[config.mk]
export PLATFORM = asap7
export DESIGN_NAME = sar_redundant_ctrl
export DESIGN_NICKNAME = d
export VERILOG_FILES = /design/src/rtl/sar_redundant_ctrl_pkg.sv /design/src/rtl/sar_redundant_ctrl_step_table.sv /design/src/rtl/sar_redundant_ctrl.sv
export SDC_FILE = /design/constraint.sdc
export NUM_CORES = 1
export LEC_CHECK = 0
export BUFFER_PORTS_ARGS = -buffer_cell BUFx2_ASAP7_75t_R
export CORE_UTILIZATION = 54
export CORNER = TC
export CTS_BUF_LIST = BUFx2_ASAP7_75t_R BUFx4_ASAP7_75t_R BUFx8_ASAP7_75t_R
export CTS_CLUSTER_SIZE = 20
export DETAILED_ROUTE_END_ITERATION = 16
export PLACE_DENSITY = 0.81
export SLEW_MARGIN = 5
export SYNTH_ARGS = -nofsm -noshare
export SYNTH_HDL_FRONTEND = slang
export SYNTH_SLANG_ARGS = --single-unit
[constraint.sdc]
# times in ps, capacitances in fF
create_clock -name clkin -period 525 [get_ports clkin]
set_input_delay 131.25 -clock clkin [delete_from_list [all_inputs] [get_ports clkin]]
set_output_delay 131.25 -clock clkin [all_outputs]
set_load 1 [all_outputs]
[src/rtl/sar_redundant_ctrl_pkg.sv]
// Shared types and default step-weight tables for the redundant-weight SAR controller.
// Used by sar_redundant_ctrl and sar_step_table.
package sar_pkg;

   typedef enum logic [1:0] {
      IDLE   = 2'd0,
      SAMPLE = 2'd1,
      CONV   = 2'd2,
      DONE   = 2'd3
   } sar_state_t;

   // Index 0 is the smallest weight; the sum is 4095 so every 12-bit code is reachable.
   localparam int DEF_STEPS_12B_14S [14] = '{1, 2, 3, 4, 8, 14, 26, 45, 80, 144, 253, 456, 1011, 2048};

   // Binary weights on the top NBITS steps, extra steps padded with weight 1 below them.
   function automatic int default_step(input int nbits, input int nsteps, input int idx);
      int lsb_steps;
      lsb_steps = nsteps - nbits;
      if ((nbits == 12) && (nsteps == 14)) begin
         return DEF_STEPS_12B_14S[idx];
      end
      if (idx >= lsb_steps) begin
         return 1 << (idx - lsb_steps);
      end
      return 1;
   endfunction

endpackage

[src/rtl/sar_redundant_ctrl_step_table.sv]
// Step-weight table for the SAR controller, read by the step pointer.
// Writable at runtime only when SAR_STEP_PROG_EN is defined; otherwise a constant ROM of defaults.
module sar_step_table
   import sar_pkg::*;
#(
   parameter int NBITS  = 12,
   parameter int NSTEPS = 14,
   parameter int PTR_W  = 4
) (
   input  logic             clkin,
   input  logic             rst,
   input  logic             wr_en,
   input  logic             wr_allow,
   input  logic [PTR_W-1:0] wr_addr,
   input  logic [NBITS-1:0] wr_data,
   input  logic [PTR_W-1:0] rd_addr,
   output logic [NBITS-1:0] rd_data
);

   logic [NBITS-1:0] steps [NSTEPS];

`ifdef SAR_STEP_PROG_EN
   // Writes are only honoured while no conversion is using the table.
   always_ff @(posedge clkin or posedge rst) begin
      if (rst) begin
         for (int i = 0; i < NSTEPS; i++) begin
            steps[i] <= NBITS'(default_step(NBITS, NSTEPS, i));
         end
      end else if (wr_en && wr_allow && (int'(wr_addr) < NSTEPS)) begin
         steps[wr_addr] <= wr_data;
      end
   end
`else
   for (genvar i = 0; i < NSTEPS; i++) begin : g_rom
      assign steps[i] = NBITS'(default_step(NBITS, NSTEPS, i));
   end

   logic unused_tbl;
   assign unused_tbl = ^{clkin, rst, wr_en, wr_allow, wr_addr, wr_data};
`endif

   assign rd_data = steps[rd_addr];

endmodule

[src/rtl/sar_redundant_ctrl.sv]
// SAR ADC controller with redundant step weights: samples on st_conv high, converts on its fall.
// Optional runtime step-table programming is enabled by defining SAR_STEP_PROG_EN.
module sar_redundant_ctrl
   import sar_pkg::*;
#(
   parameter int NBITS  = 12,
   parameter int NSTEPS = 14,
   parameter int PTR_W  = 4
) (
   input  logic             clkin,
   input  logic             rst,
   input  logic             st_conv,
   input  logic             comp_in,
   output logic             clkout,
   output logic             sample,
   output logic [NBITS-1:0] dac_value,
   output logic [NBITS-1:0] result,
   output logic             result_valid,
   output logic             busy,
   input  logic             tbl_we,
   input  logic [PTR_W-1:0] tbl_addr,
   input  logic [NBITS-1:0] tbl_wdata
);

   localparam logic [PTR_W-1:0] LAST_PTR = PTR_W'(NSTEPS - 1);
   localparam logic [NBITS:0]   CODE_MAX = {1'b0, {NBITS{1'b1}}};

   if (NSTEPS < NBITS) begin : g_bad_nsteps
      $error("sar_redundant_ctrl: NSTEPS must be >= NBITS");
   end
   if ((1 << PTR_W) < NSTEPS) begin : g_bad_ptr_w
      $error("sar_redundant_ctrl: PTR_W too narrow for NSTEPS");
   end

   sar_state_t state;
   sar_state_t state_next;

   logic             st_q;
   logic             rise;
   logic             fall;
   logic [PTR_W-1:0] ptr;
   logic [NBITS:0]   acc;
   logic [NBITS-1:0] step_val;
   logic [NBITS+1:0] acc_sum;
   logic [NBITS:0]   acc_next;
   logic [NBITS:0]   final_acc;
   logic [NBITS-1:0] result_d;
   logic             last_step;
   logic             tbl_wr_allow;

   assign rise      = st_conv & ~st_q;
   assign fall      = ~st_conv & st_q;
   assign last_step = (ptr == '0);

   assign tbl_wr_allow = (state == IDLE) || (state == DONE);

   sar_step_table #(
      .NBITS (NBITS),
      .NSTEPS(NSTEPS),
      .PTR_W (PTR_W)
   ) u_step_table (
      .clkin   (clkin),
      .rst     (rst),
      .wr_en   (tbl_we),
      .wr_allow(tbl_wr_allow),
      .wr_addr (tbl_addr),
      .wr_data (tbl_wdata),
      .rd_addr (ptr),
      .rd_data (step_val)
   );

   // The accumulator is one bit wider than the code so a redundant table can overshoot;
   // the sum saturates there, and DAC code and result saturate to the code range.
   always_comb begin
      acc_sum   = {1'b0, acc} + {2'b00, step_val};
      acc_next  = acc_sum[NBITS+1] ? {(NBITS + 1){1'b1}} : acc_sum[NBITS:0];
      dac_value = (acc_next > CODE_MAX) ? CODE_MAX[NBITS-1:0] : acc_next[NBITS-1:0];
      final_acc = comp_in ? acc_next : acc;
      result_d  = (final_acc > CODE_MAX) ? CODE_MAX[NBITS-1:0] : final_acc[NBITS-1:0];
   end

   always_ff @(posedge clkin or posedge rst) begin
      if (rst) begin
         state <= IDLE;
      end else begin
         state <= state_next;
      end
   end

   // A rise of st_conv always restarts sampling, even in the middle of a conversion.
   always_comb begin
      state_next = state;
      unique case (state)
         IDLE: begin
            if (rise) state_next = SAMPLE;
         end
         SAMPLE: begin
            if (fall) state_next = CONV;
         end
         CONV: begin
            if (rise) begin
               state_next = SAMPLE;
            end else if (last_step) begin
               state_next = DONE;
            end
         end
         DONE: begin
            state_next = rise ? SAMPLE : IDLE;
         end
         default: state_next = IDLE;
      endcase
   end

   always_comb begin
      sample       = 1'b0;
      busy         = 1'b0;
      result_valid = 1'b0;
      clkout       = 1'b0;
      unique case (state)
         SAMPLE: begin
            sample = 1'b1;
            busy   = 1'b1;
         end
         CONV: begin
            busy   = 1'b1;
            clkout = ~clkin;
         end
         DONE: begin
            result_valid = 1'b1;
         end
         default: ;
      endcase
   end

   // Outside an active comparison, ptr/acc idle at the first trial so dac_value shows the top step.
   always_ff @(posedge clkin or posedge rst) begin
      if (rst) begin
         st_q   <= 1'b0;
         ptr    <= LAST_PTR;
         acc    <= '0;
         result <= '0;
      end else begin
         st_q <= st_conv;
         if ((state == CONV) && !rise && !last_step) begin
            if (comp_in) acc <= acc_next;
            ptr <= ptr - 1'b1;
         end else begin
            if ((state == CONV) && !rise) result <= result_d;
            ptr <= LAST_PTR;
            acc <= '0;
         end
      end
   end

endmodule
# == Word level (Yosys, flattened, before mapping) ==
# Memories as Yosys holds them, arrays and structs flattened.
# Index checks and enable logic that the tools add are counted.
# word_totals
ff_bits,32
output_inout_bits,28
input_bits,21
wordCells,51
ramBits,0
rom_bits,192
latchBits,0
n_memories,1
# mem_list
memory,depth,word_bits,read_ports,rd_clocked_by_memory_dff,write_ports,line,source
(name not given),16,12,1,0,0,sar_redundant_ctrl_step_table.sv:42,assign rd_data = steps[rd_addr];
# classes
n_mul,0
add_sub_neg,2
n_reduce_logical,9
n_shift,0
n_eq_ne,6
n_bitwise,7
mux,18
div_mod_pow,0
order_cmp,3
# ops
op,n
two-way mux 12 bit,4
two-way mux 13 bit,3
"> comparator 13 x 12 -> 1 bit, second input constant",2
adder 13 x 12 -> 14 bit,1
two-way mux 2 bit,4
one-hot mux 2 bit (4 select lines),1
">= comparator 5 bit, second input constant",1
two-way mux 1 bit,5
NOT 4 -> 5 bit,1
"== test 2 bit, second input constant",2
zero test 4 bit,1
two-way mux 4 bit,1
"!= test 2 bit, second input constant",2
NOT 1 bit,4
"subtractor 4 x 1 -> 4 bit, second input constant",1
"!= test 3 bit, second input constant",1
AND reduction 3 bit,1
AND 1 bit,2
"== test 2 x 1 -> 1 bit, second input constant",1
logical AND 1 bit,2
zero test 1 bit,2
zero test 2 bit,1
AND reduction 2 bit,1
OR reduction 2 bit,1

# == Longest topological paths before layout ==
# Gate-level depths: netlist of run 1.
# logic_depth
depth_word,9
mapped_depth,16
ltp_nobuf,13

# == Modules after synthesis ==
# Synthesis of run 1 repeated with hierarchy kept, for this count alone.
# hier_totals
cells_unflattened,281
area_unflattened_um2,37.223
# modules_own_cells
module,area_per_inst_um2,n_inst,seq_area_each_um2,cells_per_inst
sar_redundant_ctrl,33.694,1,12.131,244
sar_step_table,3.528,1,0.000,37

==> results of run 1 <==
## layer usage
| layer | track usage [%] | up-vias | part of all wire (%) | routed length [µm] |
|---|---|---|---|---|
| M7 | 0 | - | 0 | 0 |
| M6 | 0 | 0 | 0 | 0 |
| M5 | 3.136 | 0 | 2.7 | 27 |
| M4 | 2.565 | 27 | 10 | 105 |
| M3 | 20.77 | 253 | 52 | 521 |
| M2 | 23.05 | 2058 | 35 | 351 |
| M1 | - | 1435 | - | - |
## metrics by stage
step | instances | utilization (%) | TNS, ps | hold WS, ps
CTS | 526 | 68.33 | -792.8 | 55.87
global route | 528 | 68.62 | -966.7 | 57.03
finish | 528 | 68.62 | -790.3 | 56.15
detailed placement | 509 | 65.95 | -11.04 | 57.47
floorplan | 393 | - | -371.5 | 55.28
global placement | 509 | 65.95 | -3.122 | 57.16
## layout by cell type, fill, tap and decap left out, types with 7 or more instances in the layout
cell,instances
OA211x2,10
TIEHIx1,32
DFFASRHQNx1,32
OR2x2,22
NAND2x1,19
XNOR2x2,18
BUFx6f,7
NOR2x1,18
BUFx3,55
OR3x1,22
OR4x1,15
AO21x1,35
AOI22x1,8
INVx1,27
BUFx2,28
AND2x2,20
OA21x2,21
## flip-flops by register name (all words and copies together) (netlist names)
signal and flops:
st_q 1, ptr 4, state 2, acc 13, result 12
## layout make-up
type,count,area [µm²],share of cell area [%]
Multi-Input combinational cell,272,30.28,54.27
Clock inverter,2,0.1750,0.3136
Inverter,32,1.575,2.822
Tap cell,66,1.925,3.449
Sequential cell,32,12.13,21.74
Tie cell,32,1.400,2.508
Timing Repair Buffer,82,7.480,13.40
Clock buffer,10,0.8311,1.489
## critical path: cells and delay by family (launching register included)
family	cells	cell delay, ps
AO/OA/AOI/OAI	5	114
XOR/XNOR	1	34
adder cells (fa/ha/maj)	1	22
buffers and inverters	5	104
flip-flops	1	74
AND/OR/NAND/NOR	2	39
## logic make-up after synthesis
| group | synth area share, % |
|---|---|
| compound gates | 29.44 |
| xor+xnor | 7.018 |
| other cells | 0.09569 |
| flops | 26.54 |
| fa+ha+maj | 1.308 |
| simple gates | 27.69 |
| buf+inv | 7.911 |
## what timing repair did
item	4_1_cts	5_1_grt
hold endpoints to repair	0	0
resized for setup	18	1
endpoints found under the setup margin	12	12
pin swaps	8	1
setup buffers	6	2
## worst max path at each step
stage,from,end,slack (ps)
5_1_grt,ptr[2],dac_value[9],-86
2_1_floorplan,ptr[3],dac_value[10],-32
3_3_place_gp,ptr[0],dac_value[9],-1
4_1_cts,ptr[2],dac_value[4],-71
3_5_place_dp,ptr[0],dac_value[9],-3
6_report,ptr[2],dac_value[9],-71
## power by group through the flow
stage          Sequential, W     Clock, W  Combinational (W)
2_1_floorplan      0.0000593  0.000000244          0.0000436
3_3_place_gp       0.0000597  0.000000547          0.0000568
3_5_place_dp       0.0000599  0.000000547          0.0000575
4_1_cts            0.0000581    0.0000544          0.0000597
5_1_grt            0.0000583    0.0000571          0.0000628
6_report           0.0000580    0.0000546          0.0000601
==> flow_summary.json, run 1 <==
{
  "drtIter0Drc": 138,
  "ys_seq_area_share_pct": 26.54,
  "core_um2": 81.31,
  "avgSynthCellArea_um2": 0.1263,
  "place_area_um2": 53.63,
  "hold-path-endpoint": "result[9]",
  "crit_required_ps": 394,
  "clock-skew-final_ps": 5.803,
  "hold_path.class": "flip-flop to flip-flop",
  "finalCritPeriodShare_pct": 113.5,
  "reg2reg_to": "result[0]",
  "swShare_pct": 36.34,
  "rr_startpoint": "ptr[2]",
  "whs_path_depth": 1,
  "p_leak_nw": 56.73,
  "grt_max_degree": 25,
  "pre_cts_ws_ps": -2.897,
  "port_buffers": 31,
  "wl_per_cell_um": 1.903,
  "period_minus_slack_ps": 596.0,
  "yosys_warnings": 1,
  "layout-drive-gt1-share_pct": 48.05,
  "relSlewSlack_pct": 30.03,
  "fmax_mhz": 1678,
  "p_comb_share_pct": 34.8,
  "vias": 3773,
  "remaining_drc_errors": 0,
  "power.switching_w": 0.00006278,
  "synth_area_leaders": "DFFASRHQNx1 27%, AO21x1 6.9%, XNOR2x2 6.3%",
  "cts_tree": "done",
  "min-delay-start": "result[9]",
  "setup_viol": 12,
  "grt_pass1_wl_um": 1632,
  "fp.dieH_um": 11.20,
  "r2r_slack_ps": 66,
  "hold_viol": 0,
  "antennaDiodeCount": 0,
  "crit_top_cell": "BUFx3",
  "routabilityCongestion": 0.6105,
  "fillCellCount": 412,
  "synth.most_common_cell": "AO21x1",
  "hpwlAfterDp_um": 772.2,
  "design.portCount": 49,
  "dieArea_um2": 125.4,
  "start_util_pct": 56.21,
  "grt_usage_pct": 10.19,
  "status": "finished, violations left",
  "max_stage_delay_ps": 74,
  "crit_chain": "BUFx3 -> XNOR2x2 -> AOI21x1 -> OR2x2 -> FAx1 -> INVx1 -> AO211x2 -> AO21x2 -> OA21x2 -> OAI21x1 -> BUFx6f -> INVx8 -> NAND2x2 -> BUFx3",
  "synth_ff_type": "DFFASRHQNx1",
  "synth_top_area_share_pct": 26.54,
  "fin_ws_ps": -70.96,
  "p_int_w": 0.0001099,
  "die_w_um": 11.20,
  "ctsHoldBuffers": 0,
  "maxCapViolCount": 0,
  "async_flop_share_pct": 100.0,
  "nets": 483,
  "design_area_um2": 55.80,
  "startpoint_type": "flip-flop",
  "dr.pass1.iters": 4,
  "crit_slowest_cell": "DFFASRHQNx1",
  "r2r_cells": 14,
  "power.density_mw_per_mm2": 3096,
  "grt-ovfl-total": 0,
  "ys_top_cells_by_count": "36 x AO21x1, 32 x DFFASRHQNx1, 27 x INVx1",
  "synthCells": 362,
  "postRouteWirelength_um": 1005,
  "tightest_slew_ps": 223.9,
  "synth_seq_cells": 32,
  "worstPathMaxFanout": 5,
  "violations": "setup timing",
  "pwr-share-clk_pct": 31.6,
  "ir_drop_mv": 1.440,
  "maxSlewViolCount": 0,
  "total_power_w": 0.0001727,
  "routed_via_density": 7.146,
  "arrival_ps": 465,
  "synthesis.area_um2": 45.71,
  "clk_latency_ps": 70,
  "synth_top_area_cell": "DFFASRHQNx1",
  "rows": 33,
  "crit_type": "flip-flop to primary output",
  "area_growth_pct": 22.07,
  "clk_pin_slew_ps": 35,
  "rsz0062_at_grt": "true",
  "grt_pass1_vias": 3511,
  "power_frac_seq_pct": 33.6,
  "cp-end-kind": "primary output",
  "synth_cell_type_count": 40,
  "ant_nets": 0
}
(Power assumes the default switching activity.)
==> inputs of run 2 (changes only) <==
--- a/config.mk
+++ b/config.mk
@@ -11,7 +11,9 @@
 export CTS_BUF_LIST = BUFx2_ASAP7_75t_R BUFx4_ASAP7_75t_R BUFx8_ASAP7_75t_R
 export CTS_CLUSTER_SIZE = 20
 export DETAILED_ROUTE_END_ITERATION = 16
+export GPL_ROUTABILITY_DRIVEN = 0
 export PLACE_DENSITY = 0.81
+export RECOVER_POWER = 100
 export SLEW_MARGIN = 5
 export SYNTH_ARGS = -nofsm -noshare
 export SYNTH_HDL_FRONTEND = slang
==> constraint.sdc (replaced) <==
# times in ps, capacitances in fF
create_clock -name clkin -period 525 [get_ports clkin]
set_input_delay 26.25 -clock clkin [delete_from_list [all_inputs] [get_ports clkin]]
set_output_delay 26.25 -clock clkin [all_outputs]
set_load 1 [all_outputs]
==> flow_summary.json, run 2 (synthesis gave the netlist of run 1 again) <==
{
  "setup_tns_ps": 0,
  "grt_max_degree": 20,
  "cp_top_family": "compound AO/OA/AOI/OAI gates",
  "grt_pass1_wl_um": 1612,
  "final_cell_mix": "49 x BUFx2, 35 x AO21x1, 32 x DFFASRHQNx1, 32 x TIEHIx1, 27 x INVx1",
  "ir_drop_mv": 1.170,
  "cp-end-kind": "primary output",
  "layout-drive-gt1-share_pct": 44.72,
  "rsz0062_at_grt": "false",
  "r2r_cells": 14,
  "postRouteWirelength_um": 1000,
  "fp.dieH_um": 11.20,
  "dr.pass1.iters": 4,
  "rows": 33,
  "port_buffers": 31,
  "crit_buf_inv": 4,
  "cp.depth": 13,
  "crit_end": "dac_value[10]",
  "clk_pin_slew_ps": 31,
  "period_minus_slack_ps": 510.5,
  "grt-ovfl-total": 0,
  "finalCritPeriodShare_pct": 97.23,
  "layout.area.seq_um2": 12.13,
  "p_leak_nw": 50.51,
  "fin_util_pct": 65.81,
  "arrival_ps": 484,
  "ant_nets": 0,
  "fillCellCount": 405,
  "setup_viol": 0,
  "wl_per_cell_um": 1.957,
  "pre_cts_ws_ps": 32.07,
  "worstPathMaxFanout": 9,
  "antennaDiodeCount": 0,
  "start_util_pct": 56.21,
  "hpwlAfterDp_um": 697.3,
  "crit_type": "flip-flop to primary output",
  "final_cells": 511,
  "max_stage_delay_ps": 77,
  "largest_reg_flops": 13,
  "dp.cells": 474,
  "multi_input_area_um2": 30.01,
  "maxCapViolCount": 0,
  "hold_path.class": "primary input to flip-flop",
  "drtIter0Drc": 113,
  "dieArea_um2": 125.4,
  "tightest_slew_ps": 166.7,
  "crit_slowest_cell": "DFFASRHQNx1",
  "cp-startpoint": "ptr[3]",
  "core_um2": 81.31,
  "routed_via_density": 7.292,
  "reg2reg_to": "result[11]",
  "status": "finished clean",
  "grt_pass1_vias": 3389,
  "design.portCount": 49,
  "startpoint_type": "flip-flop",
  "fin_ws_ps": 14.54,
  "nets": 467,
  "largestRegisters": "acc: 13 flops, result: 12 flops, ptr: 4 flops",
  "regMostFlops": "acc",
  "fmax_mhz": 1959,
  "rr_startpoint": "ptr[3]",
  "maxSlewViolCount": 0,
  "area_growth_pct": 17.07,
  "hold_viol": 0,
  "crit_top_cell": "OA21x2",
  "cts_tree": "done",
  "final_common_cell": "BUFx2",
  "vias": 3726,
  "relSlewSlack_pct": 47.90,
  "clk_latency_ps": 68,
  "die_w_um": 11.20,
  "clock-skew-final_ps": 4.183,
  "crit_chain": "BUFx10 -> OR2x6 -> OA21x2 -> OA21x2 -> FAx1 -> INVx1 -> AO211x2 -> AO21x2 -> OA21x2 -> OAI21x1 -> INVx2 -> NAND2x1 -> BUFx2",
  "crit_required_ps": 499,
  "r2r_slack_ps": 37,
  "power.density_mw_per_mm2": 3173,
  "grt_usage_pct": 9.966,
  "remaining_drc_errors": 0
}
==> run 2: cell types whose count changed in the layout (fill, tap and decap cells not counted), moves of 5 or more <==
| cell | change |
|---|---|
| BUFx6f | -5 |
| BUFx3 | -35 |
| BUFx2 | +21 |
| NAND2x2 | -5 |
| NAND2x1 | +5 |
==> run 2: what timing repair did <==
action                                  CTS  global route
setup buffers                            12             7
pin swaps                                 1             8
gates cloned                              2             0
endpoints found under the hold margin    16             0
endpoints found under the setup margin   12            12
hold buffers                              6             0
gates resized for setup                   4             2
==> run 2: worst min path at each step <==
| stage | start | endpoint | slack, ps | cells after the start |
|---|---|---|---|---|
| floorplan | st_conv | st_q | 16 | 0 |
| global placement | st_conv | st_q | 36 | 1 |
| detailed placement | st_conv | st_q | 36 | 1 |
| CTS | st_conv | st_q | 9 | 4 |
| global route | st_conv | st_q | 9 | 4 |
| finish | st_conv | st_q | 12 | 4 |
==> run 2: layout make-up <==
| class | count | area share, % |
|---|---|---|
| timing repair buffer | 66 | 10.41 |
| inverter | 32 | 2.752 |
| tie | 32 | 2.616 |
| clock buffer | 11 | 1.880 |
| tap | 66 | 3.597 |
| sequential | 32 | 22.67 |
| multi-input combinational | 272 | 56.08 |
==> run 2: stage by stage <==
stage               power [W]  cell area [µm²]  hold slack [ps]
CTS                 0.0001697            52.87            9.413
global placement    0.0001129            50.01            36.47
global route        0.0001753            53.51            8.640
detailed placement  0.0001135            50.01            36.47
finish              0.0001698            53.51            11.67
floorplan           0.0001021            47.06            15.87
==> run 2: metal layers <==
metal / up-vias / share of wire, % / wire [µm] / GRT usage, %
M1: 1402 / - / - / -
M2: 1967 / 33 / 333 / 22.48
M3: 323 / 51 / 510 / 20.30
M4: 34 / 13 / 132 / 2.922
M5: 0 / 2.4 / 24 / 2.731
M6: 0 / 0 / 0 / 0
M7: - / 0 / 0 / 0
==> run 2: worst min-delay path, delay by kind of cell <==
family	cells	cell delay, ps
buffers and inverters	4	72
==> run 2: report_power, final <==
group           total, W  internal [W]  switching [W]
Combinational  0.0000559     0.0000280      0.0000278
Sequential     0.0000585     0.0000551     0.00000331
Clock          0.0000555     0.0000284      0.0000270
Total           0.000170      0.000112      0.0000581
==> inputs of run 3 (changes only) <==
--- a/config.mk
+++ b/config.mk
@@ -6,7 +6,8 @@
 export NUM_CORES = 1
 export LEC_CHECK = 0
 export BUFFER_PORTS_ARGS = -buffer_cell BUFx2_ASAP7_75t_R
-export CORE_UTILIZATION = 54
+export CAP_MARGIN = 20
+export CORE_UTILIZATION = 53
 export CORNER = TC
 export CTS_BUF_LIST = BUFx2_ASAP7_75t_R BUFx4_ASAP7_75t_R BUFx8_ASAP7_75t_R
 export CTS_CLUSTER_SIZE = 20
@@ -17,4 +18,6 @@
 export SLEW_MARGIN = 5
 export SYNTH_ARGS = -nofsm -noshare
 export SYNTH_HDL_FRONTEND = slang
+export SYNTH_HIERARCHICAL = 1
+export SYNTH_MINIMUM_KEEP_SIZE = 0
 export SYNTH_SLANG_ARGS = --single-unit
==> flow_summary.json, run 3 <==
{
  "status": "finished, violations left",
  "violations": "setup timing",
  "start_util_pct": 55.19,
  "layout-drive-gt1-share_pct": 51.38,
  "grt_pass1_vias": 2514,
  "fillCellCount": 367,
  "power_frac_seq_pct": 34.2,
  "hold_path.class": "primary input to flip-flop",
  "swShare_pct": 35.67,
  "finalCritPeriodShare_pct": 101.4,
  "wl_m3_um": 374,
  "design.portCount": 49,
  "rsz0062_at_grt": "true",
  "routed_via_density": 6.533,
  "grt_pass1_wl_um": 1156,
  "wl_m4_um": 56,
  "postRouteWirelength_um": 710,
  "largest_reg_flops": 13,
  "p_comb_share_pct": 37.3,
  "tightest_slew_ps": 149.3,
  "hold-path-endpoint": "st_q",
  "period_minus_slack_ps": 532.3,
  "min-delay-start": "st_conv",
  "avgSynthCellArea_um2": 0.1328,
  "remaining_drc_errors": 0,
  "cp-end-kind": "primary output",
  "rows": 30,
  "power.density_mw_per_mm2": 4010,
  "dieArea_um2": 107.6,
  "largestRegisters": "acc: 13 flops, result: 12 flops, ptr: 4 flops",
  "dr.pass1.iters": 4,
  "wl_m2_um": 255,
  "port_buffers": 31,
  "clk_latency_ps": 68,
  "startpoint_type": "flip-flop",
  "whs_path_depth": 4,
  "relSlewSlack_pct": 53.35,
  "crit_required_ps": 499,
  "core_um2": 67.36,
  "cts_tree": "done",
  "clock-skew-final_ps": 4.562,
  "grt_usage_pct": 8.295,
  "synthCells": 280,
  "r2r_slack_ps": 61,
  "fin_util_pct": 66.15,
  "maxCapViolCount": 0,
  "p_leak_nw": 41.03,
  "r2r_cells": 12,
  "drtIter0Drc": 76,
  "ant_nets": 0,
  "hold_viol": 0,
  "power.switching_w": 0.00006373,
  "synthesis.area_um2": 37.18,
  "ir_drop_mv": 1.203,
  "pwr-share-clk_pct": 28.5,
  "clk_pin_slew_ps": 31,
  "final_cell_mix": "40 x OA21x2, 34 x BUFx2, 32 x INVx1, 32 x DFFASRHQNx1, 32 x TIEHIx1",
  "area_growth_pct": 19.84,
  "regMostFlops": "acc",
  "fmax_mhz": 1879,
  "vias": 2757,
  "wl_per_cell_um": 1.682,
  "fin_ws_ps": -7.328,
  "hpwlAfterDp_um": 516.2,
  "arrival_ps": 506,
  "reg2reg_to": "result[7]",
  "p_int_w": 0.0001149,
  "timing.hold.ws_ps": 15.51,
  "setup_viol": 12,
  "grt-ovfl-total": 0,
  "crit_type": "flip-flop to primary output",
  "nets": 383,
  "worstPathMaxFanout": 6,
  "grt_max_degree": 33,
  "die_w_um": 10.38,
  "antennaDiodeCount": 0,
  "rr_startpoint": "ptr[3]",
  "final_common_cell": "OA21x2",
  "setup_tns_ps": -43.15,
  "maxSlewViolCount": 0,
  "fp.dieH_um": 10.38,
  "yosys_warnings": 33,
  "total_power_w": 0.0001787
}
==> run 3: cell types whose count changed in the layout (fill, tap and decap cells not counted), sizes merged, moves of 11 or more <==
cell / change
OR4: -15
OR3: -11
AO21: -23
OA21: +19
NAND2: -17
BUF: -13
==> run 3: critical path: stages (launching register included) <==
cell	delay [ps]
DFFASRHQNx1	70
INVx2	22
BUFx6f	23
NAND2x1	11
OA211x2	44
NOR2x2	14
INVx2	11
FAx1	32
MAJx2	38
OA211x2	28
BUFx3	20
NOR3x2	16
OA211x2	34
AO21x1	28
OR2x2	25
BUFx3	17
==> run 3: area by class of cell <==
type / count / area, µm² / share of cell area, %
clock buffer: 10 / 0.8311 / 1.865
clock inverter: 2 / 0.1166 / 0.2618
inverter: 40 / 1.881 / 4.221
multi-input combinational: 191 / 21.93 / 49.21
sequential: 32 / 12.13 / 27.23
tap: 60 / 1.750 / 3.927
tie: 33 / 1.443 / 3.240
timing repair buffer: 54 / 4.476 / 10.05
==> run 3: how the worst max path moves through the flow <==
stage | startpoint | endpoint | slack (ps)
after detailed placement | ptr[3] | result[1] | 31
after CTS | ptr[3] | dac_value[0] | -11
after global placement | ptr[3] | result[1] | 35
after floorplan | ptr[3] | dac_value[1] | 81
final | ptr[3] | dac_value[10] | -7
after global routing | ptr[3] | dac_value[10] | -25
==> run 3: power groups by stage <==
stage | clock network (W) | logic (W) | registers [W]
floorplan | 0.000000295 | 0.0000484 | 0.0000625
global placement | 0.000000665 | 0.0000619 | 0.0000627
detailed placement | 0.000000665 | 0.0000624 | 0.0000629
CTS | 0.0000522 | 0.0000659 | 0.0000611
global route | 0.0000542 | 0.0000697 | 0.0000615
finish | 0.0000510 | 0.0000666 | 0.0000611
==> run 3: repair_timing <==
item / in CTS / in global routing
setup buffers: 8 / 5
resized for setup: 16 / 5
hold buffers: 5 / 0
setup endpoints to repair: 12 / 12
endpoints found under the hold margin: 32 / 0
pin swaps: 4 / 9
==> run 3: per-layer routing <==
metal | up-vias | part of all wire, % | track usage, %
M1 | 1065 | - | -
M2 | 1509 | 36 | 18.58
M3 | 150 | 53 | 16.64
M4 | 33 | 7.9 | 1.897
M5 | 0 | 3.5 | 3.366
M6 | 0 | 0 | 0
M7 | - | 0 | 0
==> run 3: metrics by stage <==
| stage | cell area, µm² | cells | worst slack (ps) |
|---|---|---|---|
| 4_1_cts | 43.92 | 417 | -10.87 |
| 3_5_place_dp | 41.74 | 393 | 30.73 |
| 6_report | 44.56 | 422 | -7.328 |
| 5_1_grt | 44.56 | 422 | -24.82 |
| 2_1_floorplan | 38.53 | 311 | 80.55 |
| 3_3_place_gp | 41.74 | 393 | 35.44 |
